[src/rtl/hazard_pkg.sv]
`default_nettype none
// ============================================================================
// Module      : hazard_pkg
// Description : Shared types and constants for the pipeline hazard unit.
// Revision    : 1.0 - initial release
// ============================================================================
package hazard_pkg;

    // Scoreboard rd field width; the register address is zero-extended into it.
    localparam int c_RD_W = 8;

    localparam int c_SEL_RF = 0;
    localparam int c_SEL_E  = 1;

    localparam int c_STG_E = 0;
    localparam int c_STG_M = 1;
    localparam int c_STG_W = 2;

    typedef struct packed {
        logic              valid;
        logic [c_RD_W-1:0] rd;
        logic              wb;
        logic              load;
    } sb_entry_t;

endpackage
`default_nettype wire

[src/rtl/hazard_unit_sat_counter.sv]
`default_nettype none
// ============================================================================
// Module      : sat_counter
// Description : Up-counter that holds at all-ones.
// Revision    : 1.0 - initial release
// ============================================================================
module sat_counter #(
    parameter int WIDTH = 32
) (
    input  logic             clk,
    input  logic             rst,
    input  logic             i_inc,
    output logic [WIDTH-1:0] o_count
);

    logic [WIDTH-1:0] r_count;

    always_ff @(posedge clk) begin
        if (rst) begin
            r_count <= '0;
        end else if (i_inc && (r_count != {WIDTH{1'b1}})) begin
            r_count <= r_count + WIDTH'(1);
        end
    end

    assign o_count = r_count;

endmodule
`default_nettype wire

[src/rtl/hazard_unit.sv]
`default_nettype none
// ============================================================================
// Module      : hazard_unit
// Description : Scoreboard-based forwarding, stall and flush control for the
//               five-stage pipeline, with saturating stall/flush counters.
// Revision    : 1.0 - initial release
// ============================================================================
module hazard_unit
    import hazard_pkg::*;
#(
    parameter  int REG_AW     = 5,
    parameter  int DEPTH      = 3,
    parameter  int LOAD_STAGE = 1,
    parameter  int FWD_EN     = 1,
    parameter  int CNT_W      = 32,
    localparam int SEL_W      = $clog2(DEPTH + 1)
) (
    input  logic              clock,
    input  logic              reset,
    input  logic              d_valid,
    input  logic [REG_AW-1:0] d_rs1,
    input  logic [REG_AW-1:0] d_rs2,
    input  logic              d_rs1_used,
    input  logic              d_rs2_used,
    input  logic [REG_AW-1:0] d_rd,
    input  logic              d_wb_en,
    input  logic              d_is_load,
    input  logic              e_brn_tkn,
    output logic              stall_fd,
    output logic              bubble_e,
    output logic              flush_fd,
    output logic [SEL_W-1:0]  fwd_a_sel,
    output logic [SEL_W-1:0]  fwd_b_sel,
    output logic [CNT_W-1:0]  stall_cnt,
    output logic [CNT_W-1:0]  flush_cnt
);

    sb_entry_t         r_sb [DEPTH];
    sb_entry_t         w_new;
    logic [c_RD_W-1:0] w_rs1_x;
    logic [c_RD_W-1:0] w_rs2_x;
    logic              w_chk_a;
    logic              w_chk_b;
    logic [DEPTH-1:0]  w_hit_a;
    logic [DEPTH-1:0]  w_hit_b;
    logic              w_stall_a;
    logic              w_stall_b;
    logic [SEL_W-1:0]  w_sel_a;
    logic [SEL_W-1:0]  w_sel_b;

    assign w_rs1_x = c_RD_W'(d_rs1);
    assign w_rs2_x = c_RD_W'(d_rs2);
    assign w_chk_a = d_valid & d_rs1_used & (d_rs1 != '0);
    assign w_chk_b = d_valid & d_rs2_used & (d_rs2 != '0);

    generate
        for (genvar k = 0; k < DEPTH; k++) begin : g_match
            assign w_hit_a[k] = r_sb[k].valid & r_sb[k].wb & (r_sb[k].rd == w_rs1_x);
            assign w_hit_b[k] = r_sb[k].valid & r_sb[k].wb & (r_sb[k].rd == w_rs2_x);
        end
    endgenerate

    // Scan oldest to youngest so the youngest matching producer wins.
    always_comb begin
        w_stall_a = 1'b0;
        w_stall_b = 1'b0;
        w_sel_a   = SEL_W'(c_SEL_RF);
        w_sel_b   = SEL_W'(c_SEL_RF);
        for (int k = DEPTH - 1; k >= 0; k--) begin
            if (w_chk_a && w_hit_a[k]) begin
                if ((FWD_EN == 0) || (r_sb[k].load && (k < LOAD_STAGE))) begin
                    w_stall_a = 1'b1;
                    w_sel_a   = SEL_W'(c_SEL_RF);
                end else begin
                    w_stall_a = 1'b0;
                    w_sel_a   = SEL_W'(c_SEL_E + k);
                end
            end
            if (w_chk_b && w_hit_b[k]) begin
                if ((FWD_EN == 0) || (r_sb[k].load && (k < LOAD_STAGE))) begin
                    w_stall_b = 1'b1;
                    w_sel_b   = SEL_W'(c_SEL_RF);
                end else begin
                    w_stall_b = 1'b0;
                    w_sel_b   = SEL_W'(c_SEL_E + k);
                end
            end
        end
    end

    assign flush_fd  = e_brn_tkn & r_sb[0].valid;
    assign stall_fd  = (w_stall_a | w_stall_b) & ~flush_fd;
    assign bubble_e  = stall_fd | flush_fd;
    assign fwd_a_sel = bubble_e ? SEL_W'(c_SEL_RF) : w_sel_a;
    assign fwd_b_sel = bubble_e ? SEL_W'(c_SEL_RF) : w_sel_b;

    always_comb begin
        w_new       = '0;
        w_new.valid = d_valid;
        w_new.rd    = c_RD_W'(d_rd);
        w_new.wb    = d_wb_en & (d_rd != '0);
        w_new.load  = d_is_load;
    end

    always_ff @(posedge clock) begin
        if (reset) begin
            for (int k = 0; k < DEPTH; k++) begin
                r_sb[k] <= '0;
            end
        end else begin
            r_sb[0] <= bubble_e ? sb_entry_t'('0) : w_new;
            for (int k = 1; k < DEPTH; k++) begin
                r_sb[k] <= r_sb[k-1];
            end
        end
    end

    sat_counter #(
        .WIDTH (CNT_W)
    ) u_stall_cnt (
        .clk     (clock),
        .rst     (reset),
        .i_inc   (stall_fd),
        .o_count (stall_cnt)
    );

    sat_counter #(
        .WIDTH (CNT_W)
    ) u_flush_cnt (
        .clk     (clock),
        .rst     (reset),
        .i_inc   (flush_fd),
        .o_count (flush_cnt)
    );

endmodule
`default_nettype wire

[config.mk]
export PLATFORM = ihp-sg13g2
export DESIGN_NAME = hazard_unit
export DESIGN_NICKNAME = d
export VERILOG_FILES = /design/src/rtl/hazard_pkg.sv /design/src/rtl/hazard_unit_sat_counter.sv /design/src/rtl/hazard_unit.sv
export SDC_FILE = /design/constraint.sdc
export NUM_CORES = 1
export LEC_CHECK = 0
export BUFFER_PORTS_ARGS = -buffer_cell sg13g2_buf_2
export CAP_MARGIN = 20
export CORE_UTILIZATION = 30
export CTS_BUF_LIST = sg13g2_buf_8
export CTS_CLUSTER_SIZE = 7
export DETAILED_ROUTE_END_ITERATION = 8
export GPL_ROUTABILITY_DRIVEN = 1
export SYNTH_ARGS = -nofsm -noshare
export SYNTH_HDL_FRONTEND = slang
export SYNTH_SLANG_ARGS = --single-unit
[constraint.sdc]
create_clock -name clock -period 3.4 [get_ports clock]
set_clock_uncertainty 0.05 [all_clocks]
set_input_delay 0.51 -clock clock [delete_from_list [all_inputs] [get_ports clock]]
set_output_delay 0.51 -clock clock [all_outputs]
set_load 0.02 [all_outputs]
==> impl_results.md, run 1 <==
- Status: finished with violations
- Failing checks: max-fanout violations
- Layout Area Growth over Synthesis: 20.88%
- PD cells: 199.9 mW/mm^2
- Boundary Pins: 94
- TritonRoute pass-1 iters: 4
- Hpwl dp: 13270 um
- Num CTS Buffers: 17
- Clock Sinks: 86
- I/O Buffers: 93
- Worst EP required: 2.84 ns
- Crit-path max FO: 7
- Synth area leader: dfrbpq_1
- Routed wl Metal3: 7362 um
- Rows: 44
- Routed length per instance: 22.61 um
- Synthesis warning total: 2
- Tmin final: 2.498 ns
- Inserted Diodes: 0
- First-pass GRT wire length: 26240 um
- Yosys top cell area share: 48.24%
- Post-CTS Hold Fix Bufs: 0
- Tap Count: 0
- Residual DRC: 0
- CTS Root Cell: buf_8
- Die ar.: 0.04228 sq mm
- Crit path arrival time: 1.94 ns
- DP Worst Slack: 0.9226 ns
- Fin. Hold Viols: 0
- Worst hold slack: 0.2246 ns
- Area of the core: 0.02826 sq mm
- WL Metal2: 9028 um
- Placed Area: 0.01010 sq mm
- Final ANT Viol Nets: 0
- Yosys reg bits: 86
- Pin count of the biggest net entering global routing: 17
- Post-CTS resize count: 0
- Hold/Removal Path Class: reg -> reg
- Die Height: 205.6 um
- Register area share after synthesis: 48.24%
- Initial Utilization: 30.90%
- Final Cycle Share: 73.48%
- Clk Latency, worst-skew pair: 0.24 ns
- Worst Tran Pin Value: 0.4396 ns
- Fin Setup TNS: 0 ns
- Synth cell types: 35
- Vias per std cell: 5.239
- Post-Route WL: 16460 um
- Via count: 3814
- Most common cell after layout, fill and taps aside: buf_2
- Final Setup Violations: 0
- Crit end category: output port
- Fraction of layout cells with a size suffix above 1: 17.17%
- Most frequent cells in the layout: buf_2 (93), dfrbpq_1 (86), tiehi (86), nor2_1 (68), inv_1 (37)
- RD Place Congestion: 0.5155
- WS Path Type: in -> out
- Leak pwr: 1141 nW
- Syn Inst Count: 524
- TritonCTS clock tree: built
- Top cells by area, synth: dfrbpq_1 (48%), nor2_1 (5.7%), xor2_1 (5.2%)
- Final instance area: 0.01056 sq mm
- Max-fanout violation count: 1
- Congestion Overflow GR: 0
- Fillers: 1822
- Synth Cell Area: 0.008733 sq mm
- Area of the multi-input gates: 0.004099 sq mm
- Max_cap viols: 0
- Clk slew on worst S/H paths: 0.03 ns
- Slew headroom: 82.47%
- Synth Area per Inst: 16.67 sq um
- DR WL Metal4: 66 um
- Fmax: 400.3 MHz
- Worst vdd ir: 1.128 mV
- Final Max Tran Viols: 0
- Clk buf depth: 2
- Die extent in x: 205.6 um
- FF+latch area: 0.004213 sq mm
- DRT iter0 DRCs: 154
- Post-layout worst setup margin: 0.9016 ns
- Nets: 743
- Vias in the first global route: 4014
- RSZ-0062 raised after global routing: no
- CTS H-Tree Depth: 4
- Initial antenna violation count: 0
- Critical Path Start Type: primary input
- Postcts setup bufs: 0
- GRT Overall Usage: 5.446%
-- where the power goes --
| group | internal (mW) | switching [mW] | total, mW |
|---|---|---|---|
| clock network | 0.373 | 0.269 | 0.643 |
| registers | 1.38 | 0.00712 | 1.39 |
| logic | 0.0297 | 0.0484 | 0.0782 |
-- through the flow --
step           utilization (%)  power, mW  instances
2_1_floorplan                -      1.449        609
3_3_place_gp             35.74      1.478        701
3_5_place_dp             35.74      1.479        701
4_1_cts                  37.35      2.130        728
5_1_grt                  37.35      2.176        728
6_report                 37.35      2.110        728
-- final timing paths --
check                                                    startpoint                                    to  slack [ns]  cells after the start
worst max-delay path                                        d_valid                          fwd_b_sel[1]        0.90                      7
worst min-delay path                         r_sb[0][21]$_SDFF_PP0_                r_sb[0][32]$_SDFF_PP0_        0.22                      1
worst max register to register  u_stall_cnt.o_count[4]$_SDFFE_PP0P_  u_stall_cnt.o_count[19]$_SDFFE_PP0P_        1.37                      8
worst min register to register               r_sb[0][21]$_SDFF_PP0_                r_sb[0][32]$_SDFF_PP0_        0.22                      1
-- worst max-delay path: stages --
cell      delay [ns]
buf_2           0.07
nand4_1         0.17
a221oi_1        0.24
a22oi_1         0.27
o21ai_1         0.42
a221oi_1        0.12
buf_2           0.13
-- metal layers --
metal / vias to the layer above / track usage (%) / share of wire [%]
Metal1: 2158 / - / -
Metal3: 19 / 9.145 / 45
Metal5: - / 0 / 0
Metal2: 1637 / 13.01 / 55
Metal4: 0 / 0 / 0.40
-- synthesized netlist by cell type --
cell	instances
a21o_1	1
a21oi_1	19
a221oi_1	4
a22oi_1	1
and2_1	15
and3_1	4
and4_1	7
buf_1	15
buf_16	1
buf_2	5
buf_4	3
buf_8	1
dfrbpq_1	86
inv_1	27
mux2_1	21
nand2_1	28
nand2b_1	3
nand3_1	25
nand3b_1	2
nand4_1	12
nor2_1	68
nor2_2	4
nor2b_1	35
nor2b_2	1
nor3_1	29
nor3_2	3
nor4_1	13
nor4_2	7
o21ai_1	12
or2_1	7
or3_1	7
or4_1	5
tiehi	1
xnor2_1	21
xor2_1	31
-- flip-flops by register name, indices dropped and copies added, names as in the netlist --
signal / flops
u_flush_cnt.o_count: 32
u_stall_cnt.o_count: 32
r_sb: 22
-- logic make-up after synthesis --
group                     share of synthesized area [%]
muxes                                             4.363
and+or+nand+nor                                   29.77
xor gates and xnor gates                          8.643
other                                           0.08311
AOI/OAI and AO/OA                                 4.155
DFF                                               48.24
buffers and inverters                             4.737
-- cell type report --
type | instances | share of cell area (%)
clock inverters | 10 | 0.5156
repair buffers | 117 | 9.642
multi-input cells | 385 | 38.83
clock buffers | 17 | 3.799
inverters | 27 | 1.392
tie cells | 86 | 5.913
flip-flops and latches | 86 | 39.91
(Power assumes the default switching activity.)
==> run 2, diff against run 1 <==
==> constraint.sdc (replaced) <==
create_clock -name clock -period 2.2 [get_ports clock]
set_clock_uncertainty 0.05 [all_clocks]
set_input_delay 0.33 -clock clock [delete_from_list [all_inputs] [get_ports clock]]
set_output_delay 0.33 -clock clock [all_outputs]
set_load 0.02 [all_outputs]
==> run 2 against run 1 <==
Net effect:
- the flow still finishes with violations (max-fanout violations)
- clock power up 57%
- largest cell class unchanged
- critical endpoint unchanged
- clock-buffer cell count unchanged
- power up 55%
- register-to-register slack worse by 1.0 ns
==> impl_results.md, run 2 (synthesized netlist as in run 1, its figures left out) <==
- Status: finished with violations
- Failing checks: max-fanout violations
- Post-CTS Hold Fix Bufs: 0 (unchanged)
- RSZ-0062 raised after global routing: no
- Area of the core: 0.02826 sq mm (unchanged)
- Crit-path max FO: 7 (unchanged)
- Postcts setup bufs: 0 (unchanged)
- Die ar.: 0.04228 sq mm (unchanged)
- Nets: 755 (+1.6%)
- Routed length per instance: 22.50 um (-0.47%)
- Hpwl dp: 13270 um (about the same)
- First-pass GRT wire length: 26320 um (+0.27%)
- Clk slew on worst S/H paths: 0.03 ns (about the same)
- Die Height: 205.6 um (unchanged)
- CTS Root Cell: buf_8
- Post-CTS resize count: 0 (unchanged)
- Worst Tran Pin Value: 0.3761 ns (-0.06349 ns)
- Tmin final: 1.967 ns
- Tap Count: 0 (unchanged)
- RD Place Congestion: 0.5045 (-2.1%)
- Final Max Tran Viols: 0 (unchanged)
- Via count: 3776 (-1.0%)
- Leak pwr: 1130 nW (-1.0%)
- Inserted Diodes: 0 (unchanged)
- Slew headroom: 85.00% (+2.5 points)
- Most frequent cells in the layout: buf_2 (94), dfrbpq_1 (86), tiehi (86), nor2_1 (68), inv_1 (37)
- DRT iter0 DRCs: 135 (-12%)
- Residual DRC: 0 (unchanged)
- Initial Utilization: 30.90% (unchanged)
- I/O Buffers: 93 (unchanged)
- Most common cell after layout, fill and taps aside: buf_2
- Worst vdd ir: 3.584 mV (+220%)
- Rows: 44 (unchanged)
- Hold/Removal Path Class: in -> reg
- CTS H-Tree Depth: 4 (unchanged)
- Area of the multi-input gates: 0.004099 sq mm (unchanged)
- Clock Sinks: 86 (unchanged)
- GRT Overall Usage: 5.473% (+0.028 points)
- Clk Latency, worst-skew pair: 0.24 ns (about the same)
- Num CTS Buffers: 17 (unchanged)
- Final Cycle Share: 89.39%
- Crit end category: output port
- Max-fanout violation count: 1 (unchanged)
- Fin Setup TNS: 0 ns (unchanged)
- Layout Area Growth over Synthesis: 21.90%
- Pin count of the biggest net entering global routing: 17 (unchanged)
- Max_cap viols: 0 (unchanged)
- Crit path arrival time: 1.59 ns (-0.35 ns)
- TritonRoute pass-1 iters: 4 (unchanged)
- Final ANT Viol Nets: 0 (unchanged)
- Congestion Overflow GR: 0 (unchanged)
- Clk buf depth: 2 (unchanged)
- FF+latch area: 0.004213 sq mm (unchanged)
- Boundary Pins: 94 (unchanged)
- WS Path Type: in -> out
- Fmax: 508.5 MHz
- PD cells: 307.4 mW/mm^2 (+54%)
- Die extent in x: 205.6 um (unchanged)
- Critical Path Start Type: primary input
- Worst EP required: 1.82 ns (-1.02 ns)
- Vias in the first global route: 4054 (+1.0%)
- Initial antenna violation count: 0 (unchanged)
- Fillers: 1860 (+2.1%)
- Fraction of layout cells with a size suffix above 1: 17.03% (-0.14 points)
- Post-Route WL: 16650 um (+1.2%)
- TritonCTS clock tree: built
- Vias per std cell: 5.103 (-2.6%)
- Final Util: 37.67% (+0.31 points)
- Fin. Hold Viols: 0 (unchanged)
- Final Setup Violations: 0 (unchanged)
run 2: cell types whose count changed in the layout (fill, tap and decap cells not counted), sizes merged:
cell  previous run  this run
buf            134       146
run 2: worst paths after layout:
| check | startpoint | end | slack [ns] | depth (start not counted) |
|---|---|---|---|---|
| min | d_rd[3] | r_sb[0][5]$_SDFF_PP0_ | 0.19 | 2 |
| min reg2reg | r_sb[0][12]$_SDFF_PP0_ | r_sb[0][23]$_SDFF_PP0_ | 0.22 | 1 |
| max reg2reg | u_stall_cnt.o_count[4]$_SDFFE_PP0P_ | u_stall_cnt.o_count[29]$_SDFFE_PP0P_ | 0.36 | 7 |
| max | d_rs2[2] | fwd_b_sel[1] | 0.23 | 8 |
run 2: power by group:
| part | switching (mW) | internal (mW) | total [mW] |
|---|---|---|---|
| sequential | 0.0101 | 2.13 | 2.14 |
| combinational | 0.0744 | 0.0469 | 0.121 |
| clock | 0.429 | 0.576 | 1.01 |
run 2: layout make-up:
| class | instances | area share, % |
|---|---|---|
| flip-flops and latches | 86 | 39.58 |
| multi-input cells | 385 | 38.50 |
| repair buffers | 129 | 10.40 |
| tie cells | 86 | 5.863 |
| clock buffers | 17 | 3.767 |
| inverters | 27 | 1.381 |
| clock inverters | 10 | 0.5113 |
run 2: through the flow:
stage                     instances  setup WS (ns)  power, mW  hold slack [ns]  area (sq um)
final                           740         0.2334      3.272           0.1931         10650
after global routing            740        0.04205      3.386           0.1329         10650
after floorplan                 609         0.5925      2.239           0.2069          9350
after CTS                       740         0.2156      3.306           0.1789         10650
after global placement          713         0.1954      2.284           0.2120         10190
after detailed placement        713         0.2024      2.286           0.2110         10190
run 2: worst max-delay path: stages:
cell	delay (ns)
buf_2	0.09
nor4_1	0.22
a221oi_1	0.17
a22oi_1	0.17
o21ai_1	0.08
buf_1	0.17
a221oi_1	0.20
buf_2	0.17
run 2: per-layer routing:
layer / wire, um / vias to the layer above / GRT usage [%]
Metal5: 0 / - / 0
Metal4: 162 / 0 / 0
Metal1: - / 2178 / -
Metal3: 7454 / 32 / 9.023
Metal2: 9033 / 1566 / 13.29
